## src/rtl/ifetch_unit.sv

```systemverilog
// Instruction-fetch unit: owns the PC, fetches a 32-bit instruction as 32/MEMW big-endian
// memory beats and hands it to decode through a valid/ready handshake, with redirects.
module ifetch_unit #(
  parameter int            MEMW     = 8,
  parameter int            AW       = 8,
  parameter logic [AW-1:0] RESET_PC = '0
) (
  input  logic            clk,
  input  logic            reset,
  output logic            mem_req,
  output logic [AW-1:0]   mem_adr,
  input  logic            mem_ready,
  input  logic [MEMW-1:0] mem_rdata,
  output logic [31:0]     instr,
  output logic [AW-1:0]   instr_pc,
  output logic            instr_valid,
  input  logic            instr_ready,
  input  logic            redir,
  input  logic [AW-1:0]   redir_pc
);

  localparam int            BEATS = 32 / MEMW;
  localparam logic [AW-1:0] STEP  = AW'(MEMW / 8);
  localparam logic [1:0]    LAST  = 2'(BEATS - 1);

  generate
    if (!(MEMW == 8 || MEMW == 16 || MEMW == 32) || (RESET_PC[1:0] != 2'b00)) begin : g_bad_param
      $error("ifetch_unit: MEMW must be 8, 16 or 32 and RESET_PC word aligned");
    end
  endgenerate

  typedef enum logic [1:0] {IDLE, FETCH, HOLD} state_t;

  state_t        state_q, state_d;
  logic [AW-1:0] fadr_q, fadr_d;
  logic [1:0]    beat_q, beat_d;
  logic [31:0]   instr_q, instr_d;
  logic [AW-1:0] instr_pc_q, instr_pc_d;
  logic          instr_valid_q, instr_valid_d;

  // Redirect targets are forced word aligned, so the low address bits are dropped.
  logic unused_redir_lsb;
  assign unused_redir_lsb = ^redir_pc[1:0];

  always_comb begin
    state_d       = state_q;
    fadr_d        = fadr_q;
    beat_d        = beat_q;
    instr_d       = instr_q;
    instr_pc_d    = instr_pc_q;
    instr_valid_d = instr_valid_q;
    case (state_q)
      IDLE: state_d = FETCH;
      FETCH: begin
        if (mem_ready) begin
          for (int k = 0; k < BEATS; k++) begin
            if (beat_q == 2'(k)) instr_d[31-k*MEMW -: MEMW] = mem_rdata;
          end
          fadr_d = fadr_q + STEP;
          if (beat_q == 2'd0) instr_pc_d = fadr_q;
          if (beat_q == LAST) begin
            state_d       = HOLD;
            beat_d        = 2'd0;
            instr_valid_d = 1'b1;
          end else begin
            beat_d = beat_q + 2'd1;
          end
        end
      end
      HOLD: begin
        if (instr_ready) begin
          state_d       = FETCH;
          instr_valid_d = 1'b0;
        end
      end
      default: state_d = IDLE;
    endcase
    // A redirect wins over everything; a beat completing in the same cycle is thrown away.
    if (redir) begin
      state_d       = FETCH;
      fadr_d        = {redir_pc[AW-1:2], 2'b00};
      beat_d        = 2'd0;
      instr_d       = instr_q;
      instr_pc_d    = instr_pc_q;
      instr_valid_d = 1'b0;
    end
  end

  always_ff @(posedge clk or posedge reset) begin
    if (reset) begin
      state_q       <= IDLE;
      fadr_q        <= RESET_PC;
      beat_q        <= 2'd0;
      instr_q       <= 32'h0;
      instr_pc_q    <= '0;
      instr_valid_q <= 1'b0;
    end else begin
      state_q       <= state_d;
      fadr_q        <= fadr_d;
      beat_q        <= beat_d;
      instr_q       <= instr_d;
      instr_pc_q    <= instr_pc_d;
      instr_valid_q <= instr_valid_d;
    end
  end

  assign mem_req     = (state_q == FETCH);
  assign mem_adr     = fadr_q;
  assign instr       = instr_q;
  assign instr_pc    = instr_pc_q;
  assign instr_valid = instr_valid_q;

endmodule

```

## config.mk

```make
export PLATFORM = asap7
export DESIGN_NAME = ifetch_unit
export DESIGN_NICKNAME = d
export VERILOG_FILES = /design/src/rtl/ifetch_unit.sv
export SDC_FILE = /design/constraint.sdc
export NUM_CORES = 1
export LEC_CHECK = 0
export BUFFER_PORTS_ARGS = -buffer_cell BUFx2_ASAP7_75t_R
export CAP_MARGIN = 20
export CORE_MARGIN = 1
export CORE_UTILIZATION = 40
export CORNER = BC
export DETAILED_ROUTE_END_ITERATION = 7
export PLACE_DENSITY = 0.72
export SYNTH_ARGS = -nofsm -noshare
export SYNTH_HDL_FRONTEND = slang
export SYNTH_SLANG_ARGS = --single-unit
```

## constraint.sdc

```tcl
# times in ps, capacitances in fF
create_clock -name clk -period 190 [get_ports clk]
set_input_delay 19 -clock clk [delete_from_list [all_inputs] [get_ports clk]]
set_output_delay 19 -clock clk [all_outputs]
set_load 5 [all_outputs]
```

== Yosys cells after proc, flatten, opt, wreduce, memory -nomap -nowiden ==
Index checks and enable logic that the tools add are counted.

* Bitwise logic cells: 1
* Equality and inequality tests: 8
* Add/sub/neg operators: 2
* Reductions and logical operators: 12
* Muxes and demuxes: 17

{| class="wikitable"
|+ Operators by type and width
! kind !! number
|-
| 8-bit 2-to-1 mux || 3
|-
| 4-bit AND reduction || 5
|-
| 2-bit 2-to-1 mux || 8
|-
| 8-bit by 1-bit adder with 8-bit output, second input constant || 1
|-
| 2-bit == test, second input constant || 3
|-
| 3-bit by 1-bit != test with 1-bit output, second input constant || 2
|-
| 2-bit case mux with 3 select lines || 1
|-
| 2-bit by 1-bit == test with 1-bit output, second input constant || 2
|-
| 2-bit zero test || 2
|-
| 1-bit 2-to-1 mux || 4
|-
| 2-bit nonzero test || 2
|-
| 3-bit != test, second input constant || 1
|-
| 3-bit AND reduction || 1
|-
| 3-bit nonzero test || 1
|-
| 2-bit by 1-bit adder with 2-bit output, second input constant || 1
|-
| 1-bit case mux with 2 select lines || 1
|-
| 2-bit AND reduction || 1
|-
| 1-bit inverter || 1
|}

* Word-level logic and storage cells: 49
* Input bits: 21
* Output and inout bits: 50
* Bits in registers: 53

== Depth between registers and ports, before layout ==
Gate-level depths: netlist of the first run.

* Depth in word-level cells: 5
* Depth in mapped cells: 7
* Mapped depth without buffers: 4

== Worst setup path before layout of the first run ==
No wires, ideal clock.

* Kind: reg2reg
* From: reg state_q[0]
* To: reg instr_q[15], in the netlist instr[15]
* Clock period less this slack: 172.2 ps
* Required time: 175.4 ps
* Stages on the path, launching flop included: 8
* Slack: 17.8 ps
* Library setup time: 14.6 ps
* Arrival time: 157.6 ps
* Path buffers: 3
* Cell sequence: DFFASRHQNx1 > BUFx6f > OR2x2 > OR4x1 > BUFx6f > BUFx12f > NAND2x1 > OA21x2

* Cells in the longest elaborated chain, start to end: 2

{| class="wikitable"
|+ Ends and longest elaborated chain
! what !! line !! text
|-
| start, declared || 34 || <nowiki>state_t state_q, state_d;</nowiki>
|-
| start signal, assigned || 98 || <nowiki>state_q <= state_d;</nowiki>
|-
| 2-bit by 1-bit == test with 1-bit output || 52 || <nowiki>case (state_q)</nowiki>
|-
| 4-bit AND reduction (no line) || -- ||
|-
| end signal, assigned || 101 || <nowiki>instr_q <= instr_d;</nowiki>
|-
| end, declared || 37 || <nowiki>logic [31:0] instr_q, instr_d;</nowiki>
|}

Every way passes these cells.
A chain may end at the register's enable or synchronous reset.

== Final worst setup path of the first run ==
* From: reg state_q[1]
* To: reg instr_q[5], in the netlist instr[5]

The elaborated chain is that of the path after synthesis.

==> flow_metrics.env, run 1 <==
export IMPL_netlist_area_leader_share_pct=53.8
export IMPL_synth_seq_cells=53
export IMPL_cp_start_kind="register"
export IMPL_rsz0062_at_grt="no"
export IMPL_wire_per_inst_um=1.58
export IMPL_crit_type="reg -> reg"
export IMPL_ys_top_cells_by_area="DFFASRHQNx1 (54%), OA21x2 (11%), INVx1 (6.7%)"
export IMPL_drive_gt1_share_pct=40.9
export IMPL_route_m4_wl_um=69
export IMPL_cp_depth=6
export IMPL_place_congestion=0.536
export IMPL_fin_crit_sh_pct=97.4
export IMPL_timing_hold_ws_ps=0.900
export IMPL_total_power_mw=1.38
export IMPL_yosys_area_top_type="DFFASRHQNx1"
export IMPL_slew_limit_headroom_pct=57.4
export IMPL_final_common_cell="BUFx2"
export IMPL_cts_resized_gates=0
export IMPL_ff2ff_path_depth=6
export IMPL_fin_skew_ps=4.31
export IMPL_grt_first_pass_wirelength_mm=1.21
export IMPL_status="finished, final reports clean"
export IMPL_p_leak_nw=23.4
export IMPL_postRouteAntennaNets=0
export IMPL_clk_path_buf_depth=2
export IMPL_coreArea_um2=90.8
export IMPL_drv_cap=0
export IMPL_numClockSinks=53
export IMPL_overflow=0
export IMPL_cts_made_buffers=5
export IMPL_die_h_um=11.7
export IMPL_antennaDiodeCount=0
export IMPL_path_cells="BUFx6f > INVx1 > OR5x1 > BUFx3 > OR2x2 > OA21x2"
export IMPL_area_growth_pct=30.2
export IMPL_io_buffers=68
export IMPL_end_kind="register"
export IMPL_p_per_area_nw_per_um2=28400
export IMPL_route_vias_total=2776
export IMPL_syn_avg_cell_area_um2=0.145
export IMPL_tightest_slew_ps=136
export IMPL_drtIter0Drc=40
export IMPL_yosysUniqueCellTypes=26
export IMPL_final_max_slew_viol_count=0
export IMPL_required_ps=231
export IMPL_min_path_type="in -> async"
export IMPL_critical_path_arrival_ps=226
export IMPL_drcViolationCount=0
export IMPL_clock_latency_ps=43
export IMPL_clock_fmax_mhz=5410
export IMPL_io_pins=71
export IMPL_cts_root_buf="BUFx2"
export IMPL_place_inst=448
export IMPL_yosysWarnings=1
export IMPL_htreeDepth=2
export IMPL_rows=35
export IMPL_first_pass_iters=4
export IMPL_path_clk_slew_ps=35
export IMPL_nets=426
export IMPL_vias_per_cell=5.83
export IMPL_cts_tree="built"
export IMPL_min_period_ps=185
export IMPL_wl_um=750
export IMPL_cts_setup_buffers=0
export IMPL_final_cells=476
export IMPL_ir_worst_vdd_uv=7180
export IMPL_seq_area_frac_synth_pct=53.8
export IMPL_cp_max_fo=9
export IMPL_grt_max_degree=54
export IMPL_dieWidth_um=11.7
export IMPL_m3_length_um=362
export IMPL_netlist_instances=258
export IMPL_layout_common_cells="BUFx2 (93), INVx1 (57), DFFASRHQNx1 (53), TIEHIx1 (53), OA21x2 (40)"
export IMPL_cpLargestDelayFamily="flip-flops"
export IMPL_first_global_vias=2634
export IMPL_post_dp_hpwl_um=545
export IMPL_fin_tns_setup_ps=0
export IMPL_worst_path_buf_inv=3
export IMPL_track_usage_pct=6.86
export IMPL_crit_path_top_delay_cell="DFFASRHQNx1"
export IMPL_synthesis_area_um2=37.4
export IMPL_die_area_um2=136
export IMPL_hold_viol=0
export IMPL_wl_m2_um=277
export IMPL_final_fill_count=482
export IMPL_setup_violations=0
export IMPL_critPathMaxStageDelay_ps=58
export IMPL_start_util_pct=41.1
layout make-up:
| class | count | area, um^2 | area share [%] |
|---|---|---|---|
| sequential | 53 | 20.1 | 41.3 |
| clock buffer | 7 | 0.773 | 1.59 |
| timing repair buffer | 100 | 7.58 | 15.6 |
| multi-input combinational | 134 | 13.2 | 27.1 |
| tap | 70 | 2.04 | 4.20 |
| clock inverter | 1 | 0.102 | 0.210 |
| inverter | 58 | 2.57 | 5.27 |
| tie | 53 | 2.32 | 4.76 |
synth_stat cells, drive strengths merged:
cell type	n
INV	58
DFFASRHQN	53
OA21	40
NAND2	27
AO21	15
BUF	12
OR3	11
OR2	10
AND2	5
OR4	5
AO221	3
NOR2	3
OR5	3
AND3	2
AND4	2
AO32	2
XNOR2	2
AND5	1
AO222	1
AOI21	1
OA31	1
TIEHI	1
stage by stage:
stage | util, % | worst slack, ps | instance area, um^2
final | 53.6 | 5.00 | 48.7
after global routing | 53.6 | 2.04 | 48.7
after global placement | 51.0 | 13.4 | 46.3
after detailed placement | 51.0 | 11.8 | 46.3
after CTS | 53.5 | 7.15 | 48.6
after floorplan | - | 17.8 | 39.6
what timing repair did:
item,CTS,global route
hold endpoints to repair,25,1
setup endpoints to repair,0,0
hold buffers,19,1
per-layer routing:
| metal | share of wire [%] | track usage (%) |
|---|---|---|
| M2 | 37 | 15.4 |
| M7 | 0 | 0 |
| M4 | 9.2 | 2.04 |
| M5 | 5.5 | 2.88 |
| M6 | 0 | 0 |
| M3 | 48 | 13.4 |
report_power, final:
part	leakage, nW	internal (mW)	switching [mW]
registers	6.30	0.508	0.0589
clock network	0.680	0.101	0.137
logic	16.4	0.244	0.330
total	23.4	0.854	0.526
flip-flops by register name, indices dropped and copies added (netlist names):
signal       cells
state_q          2
beat_q           2
mem_adr          8
instr_pc         8
instr           32
instr_valid      1
cells by family (layout without fill, tap and decap cells):
group / Yosys count / count (layout) / synth area share [%]
XOR/XNOR: 2 / 2 / 0.937
other: 1 / 53 / 0.117
AND/OR/NAND/NOR: 69 / 69 / 16.7
flip-flops: 53 / 53 / 53.8
buffers and inverters: 70 / 166 / 10.8
AO/OA/AOI/OAI: 63 / 63 / 17.6
worst paths after layout:
| check | endpoint | slack (ps) | startpoint |
|---|---|---|---|
| hold reg to reg | instr[31] | 50 | instr[31] |
| setup reg to reg | instr[5] | 5 | state_q[1] |
| hold / removal | instr[25] | 0.9 | reset |
| max in group asynchronous | instr[7] | 149 | reset |
| setup / recovery | instr[5] | 5 | state_q[1] |
| min in group clk | instr[29] | 3 | mem_rdata[5] |
worst min-delay path, cell delays in order:
cell and delay (ps):
BUFx2 10, INVx1 5, BUFx3 41
(Power assumes the default switching activity.)
==> run 2, diff against run 1 <==
CELL_PAD_IN_SITES_DETAIL_PLACEMENT = 1   (was default)
CELL_PAD_IN_SITES_GLOBAL_PLACEMENT = 1   (was default)
PLACE_DENSITY = 0.85   (was 0.72)
==> run 2 against run 1 <==
Final cell count is 0.63% lower. Clock-buffer cell count stayed put. Routed wire length is 9.5% higher. Final area is 0.30% lower. First-iteration DRC count is 50% higher. Sequential power hardly changed. Critical path type unchanged. Register-to-register slack hardly changed. Clock skew is 0.51 ps lower. Critical path depth is 1 lower.
==> flow_metrics.env, run 2 (synthesis results as in run 1) <==
export IMPL_timing_hold_ws_ps=2.23
export IMPL_cts_tree="built"
export IMPL_io_buffers=68
export IMPL_tightest_slew_ps=124
export IMPL_cts_made_buffers=5
export IMPL_grt_max_degree=54
export IMPL_cts_root_buf="BUFx2"
export IMPL_postRouteAntennaNets=0
export IMPL_cp_max_fo=32
export IMPL_fin_skew_ps=3.79
export IMPL_combPwrFrac_pct=41.8
export IMPL_end_kind="register"
export IMPL_clk_path_buf_depth=2
export IMPL_route_vias_total=2798
export IMPL_antennaDiodeCount=0
export IMPL_min_path_type="in -> reg"
export IMPL_clock_latency_ps=42
export IMPL_dieWidth_um=11.7
export IMPL_crit_type="reg -> reg"
export IMPL_min_period_ps=186
export IMPL_rsz0062_at_grt="no"
export IMPL_sequentialPowerShare_pct=41.0
export IMPL_first_pass_iters=4
export IMPL_cp_start_kind="register"
export IMPL_ir_worst_vdd_uv=6880
export IMPL_io_pins=71
export IMPL_area_growth_pct=29.9
export IMPL_largest_reg_flops=32
export IMPL_critical_path_arrival_ps=216
export IMPL_p_per_area_nw_per_um2=28500
export IMPL_drtIter0Drc=60
export IMPL_slew_limit_headroom_pct=61.3
export IMPL_drcViolationCount=0
export IMPL_final_max_slew_viol_count=0
export IMPL_crit_path_end="instr_pc[1]"
export IMPL_cts_setup_buffers=0
export IMPL_drive_gt1_share_pct=40.7
export IMPL_nets=423
export IMPL_die_area_um2=136
export IMPL_r2r_end="instr_pc[1]"
export IMPL_power_frac_clock_pct=17.2
export IMPL_wl_um=821
export IMPL_rows=35
export IMPL_fin_crit_sh_pct=98.0
export IMPL_htreeDepth=2
export IMPL_numClockSinks=53
export IMPL_start_util_pct=41.1
export IMPL_grt_first_pass_wirelength_mm=1.29
export IMPL_path_clk_slew_ps=34
export IMPL_switching_share_pct=38.2
export IMPL_overflow=0
export IMPL_coreArea_um2=90.8
export IMPL_clock_fmax_mhz=5370
export IMPL_vias_per_cell=5.92
export IMPL_hold_viol=0
export IMPL_first_global_vias=2634
export IMPL_r2r_start="state_q[0]"
export IMPL_setup_violations=0
export IMPL_crit_path_start="state_q[0]"
export IMPL_track_usage_pct=7.34
export IMPL_p_leak_nw=23.4
export IMPL_ff2ff_path_depth=5
export IMPL_required_ps=220
export IMPL_final_common_cell="BUFx2"
export IMPL_place_congestion=0.526
export IMPL_fin_tns_setup_ps=0
export IMPL_status="finished, final reports clean"
export IMPL_wire_per_inst_um=1.74
export IMPL_die_h_um=11.7
export IMPL_drv_cap=0
export IMPL_layout_common_cells="BUFx2 (90), INVx1 (57), DFFASRHQNx1 (53), TIEHIx1 (53), OA21x2 (40)"
export IMPL_r2r_slack_ps=4
export IMPL_p_switching_uw=529
export IMPL_intPower_uw=854
export IMPL_post_dp_hpwl_um=583
==> run 2: metal layers <==
layer  track usage [%]  up-vias  routed length [um]
M6                   0        0                   0
M7                   0        -                   0
M3                15.0      169                 413
M1                   -     1049                   -
M5                2.33        0                  36
M4                2.19       52                  69
M2                16.4     1528                 302
==> run 2: area by class of cell <==
cell class,count,area (um^2)
inverters,58,2.57
fillers,685,42.3
clock inverters,1,0.102
multi-input cells,134,13.2
flip-flops and latches,53,20.1
repair buffers,97,7.42
clock buffers,7,0.773
tie cells,53,2.32
well taps,70,2.04
==> run 2: what timing repair did <==
item,4_1_cts,5_1_grt
hold buffers,16,1
endpoints found under the setup margin,8,14
resized for setup,1,1
hold endpoints to repair,24,1
pin swaps,0,1
==> run 2: through the flow <==
step,total power [mW],area [um^2],setup WS (ps),util [%],cells
detailed placement,1.15,46.3,1.08,51.0,448
global route,1.42,48.5,0.480,53.4,473
CTS,1.39,48.4,4.13,53.3,472
finish,1.38,48.5,3.71,53.4,473
global placement,1.14,46.3,4.36,51.0,448
floorplan,0.993,39.6,17.8,-,310
==> run 2: how the worst min path moves through the flow <==
stage | slack, ps | cells past startpoint | startpoint | to
floorplan | 24 | 2 | instr_ready | state_q[1]
global placement | 38 | 2 | redir_pc[3] | mem_adr[3]
detailed placement | 38 | 2 | redir_pc[3] | mem_adr[3]
CTS | 0.5 | 3 | redir_pc[3] | mem_adr[3]
global route | 0.1 | 3 | redir_pc[2] | mem_adr[2]
finish | 2 | 3 | redir_pc[2] | mem_adr[2]
==> run 2: power by group through the flow <==
| stage | Combinational (mW) | Sequential (mW) | Clock, mW |
|---|---|---|---|
| 6_report | 0.578 | 0.567 | 0.237 |
| 5_1_grt | 0.600 | 0.574 | 0.250 |
| 4_1_cts | 0.580 | 0.568 | 0.241 |
| 3_5_place_dp | 0.571 | 0.579 | 0 |
| 3_3_place_gp | 0.566 | 0.577 | 0 |
| 2_1_floorplan | 0.419 | 0.573 | 0 |
==> run 2: worst max-delay path: stages, from the launching register on <==
cell	delay, ps
DFFASRHQNx1	57
BUFx3	22
OR5x1	32
BUFx10	23
NAND2x1	13
OA21x2	17
==> run 3, diff against run 2 <==
SETUP_SLACK_MARGIN = 15.0   (was default)
==> run 3 against run 2 <==
First-iteration DRC count increased by 8.3%. Die area unchanged. Critical path depth unchanged. Core utilization increased by 1.7 points. Worst hold slack got worse by 1.6 ps. Combinational power increased by 2%. Sequential share of layout area decreased by 1.3 points. Worst setup slack improved by 2.8 ps. Highest routed layer unchanged. Final area increased by 3.2%. Routed wire length increased by 7.8%. Critical endpoint unchanged.
==> flow_metrics.env, run 3 (synthesis results as in run 1) <==
export IMPL_path_cells="NAND2x1 > OR5x1 > BUFx10 > NAND2x1 > OA21x2"
export IMPL_largest_reg_flops=32
export IMPL_tightest_slew_ps=132
export IMPL_clock_latency_ps=42
export IMPL_start_util_pct=41.1
export IMPL_numClockSinks=53
export IMPL_postRouteAntennaNets=0
export IMPL_wl_m2_um=314
export IMPL_drtIter0Drc=65
export IMPL_die_h_um=11.7
export IMPL_required_ps=220
export IMPL_nets=436
export IMPL_rsz0062_at_grt="yes"
export IMPL_grt_first_pass_wirelength_mm=1.35
export IMPL_cts_made_buffers=5
export IMPL_setup_violations=0
export IMPL_fin_crit_sh_pct=96.6
export IMPL_path_clk_slew_ps=34
export IMPL_crit_path_top_delay_cell="DFFASRHQNx1"
export IMPL_cpLargestDelayFamily="simple AND/OR/NAND/NOR gates"
export IMPL_clock_fmax_mhz=5450
export IMPL_first_global_vias=2720
export IMPL_end_kind="register"
export IMPL_io_buffers=68
export IMPL_ir_worst_vdd_uv=6950
export IMPL_fin_skew_ps=3.83
export IMPL_critPathMaxStageDelay_ps=59
export IMPL_total_power_mw=1.40
export IMPL_timing_hold_ws_ps=0.643
export IMPL_post_dp_hpwl_um=583
export IMPL_design_area_um2=50.1
export IMPL_place_congestion=0.526
export IMPL_p_per_area_nw_per_um2=28000
export IMPL_layout_common_cells="BUFx2 (90), INVx1 (56), DFFASRHQNx1 (53), TIEHIx1 (53), OA21x2 (40)"
export IMPL_first_pass_iters=4
export IMPL_final_common_cell="BUFx2"
export IMPL_clk_path_buf_depth=2
export IMPL_drv_cap=0
export IMPL_fin_tns_setup_ps=0
export IMPL_drcViolationCount=0
export IMPL_cp_common_cell="NAND2x1"
export IMPL_regArea_um2=20.1
export IMPL_antennaDiodeCount=0
export IMPL_place_area_um2=46.3
export IMPL_track_usage_pct=7.69
export IMPL_final_max_slew_viol_count=0
export IMPL_dieWidth_um=11.7
export IMPL_vias_per_cell=5.97
export IMPL_cp_start_kind="register"
export IMPL_cp_max_fo=16
export IMPL_wl_um=885
export IMPL_min_path_type="in -> async"
export IMPL_grt_max_degree=54
export IMPL_p_leak_nw=25.8
export IMPL_area_growth_pct=34.1
export IMPL_rows=35
export IMPL_cts_tree="built"
export IMPL_route_vias_total=2900
export IMPL_die_area_um2=136
export IMPL_slew_limit_headroom_pct=58.8
export IMPL_route_m4_wl_um=76
export IMPL_final_fill_count=684
export IMPL_htreeDepth=2
export IMPL_status="finished, final reports clean"
export IMPL_cts_root_buf="BUFx2"
export IMPL_drive_gt1_share_pct=44.0
export IMPL_crit_type="reg -> reg"
export IMPL_overflow=0
export IMPL_m3_length_um=451
export IMPL_io_pins=71
export IMPL_min_period_ps=184
export IMPL_multi_input_area_um2=13.5
export IMPL_coreArea_um2=90.8
export IMPL_worst_path_buf_inv=1
export IMPL_critical_path_arrival_ps=213
export IMPL_wire_per_inst_um=1.82
export IMPL_hold_viol=0
run 3: repair_timing:
action	4_1_cts	5_1_grt
setup buffers	5	6
pin swaps	1	5
gates resized for setup	2	7
hold buffers	16	1
endpoints found under the setup margin	28	40
gates cloned	1	1
endpoints found under the hold margin	24	1
run 3: worst min-delay path, delay by kind of cell:
| family | cells | cell delay [ps] |
|---|---|---|
| buf+inv | 3 | 57 |
run 3: layer usage:
layer	track usage (%)	share of wire, %	up-vias
M3	15.9	51	191
M6	0	0	0
M2	17.1	35	1577
M1	-	-	1076
M4	2.13	8.6	56
M5	2.48	4.9	0
M7	0	0	-
run 3: path summary, 6_finish.rpt:
check	startpoint	endpoint	slack, ps	cells after the start
max in group asynchronous	reset	state_q[0]	148	3
setup reg to reg	state_q[1]	instr_pc[1]	6	5
min in group clk	redir_pc[2]	mem_adr[2]	2	3
hold / removal	reset	instr[9]	0.6	3
hold reg to reg	instr_pc[4]	instr_pc[4]	50	2
setup / recovery	state_q[1]	instr_pc[1]	6	5
run 3: power breakdown:
group / internal, mW / leakage (nW) / switching (mW)
Sequential: 0.508 / 6.30 / 0.0652
Combinational: 0.255 / 18.9 / 0.337
Clock: 0.101 / 0.680 / 0.136
Total: 0.864 / 25.8 / 0.537
run 3: final cells by class:
cell class / instances / share of cell area [%]
Clock buffer: 7 / 1.54
Clock inverter: 1 / 0.204
Inverter: 58 / 5.15
Multi-Input combinational cell: 134 / 26.9
Sequential cell: 53 / 40.1
Tap cell: 70 / 4.08
Tie cell: 53 / 4.63
Timing Repair Buffer: 110 / 17.4
run 3: stage by stage:
stage	utilization (%)	instances	worst slack, ps
after global placement	51.0	448	4.36
after floorplan	-	310	17.8
final	55.1	486	6.46
after detailed placement	51.0	448	1.08
after CTS	54.0	478	10.6
after global routing	55.1	486	3.02
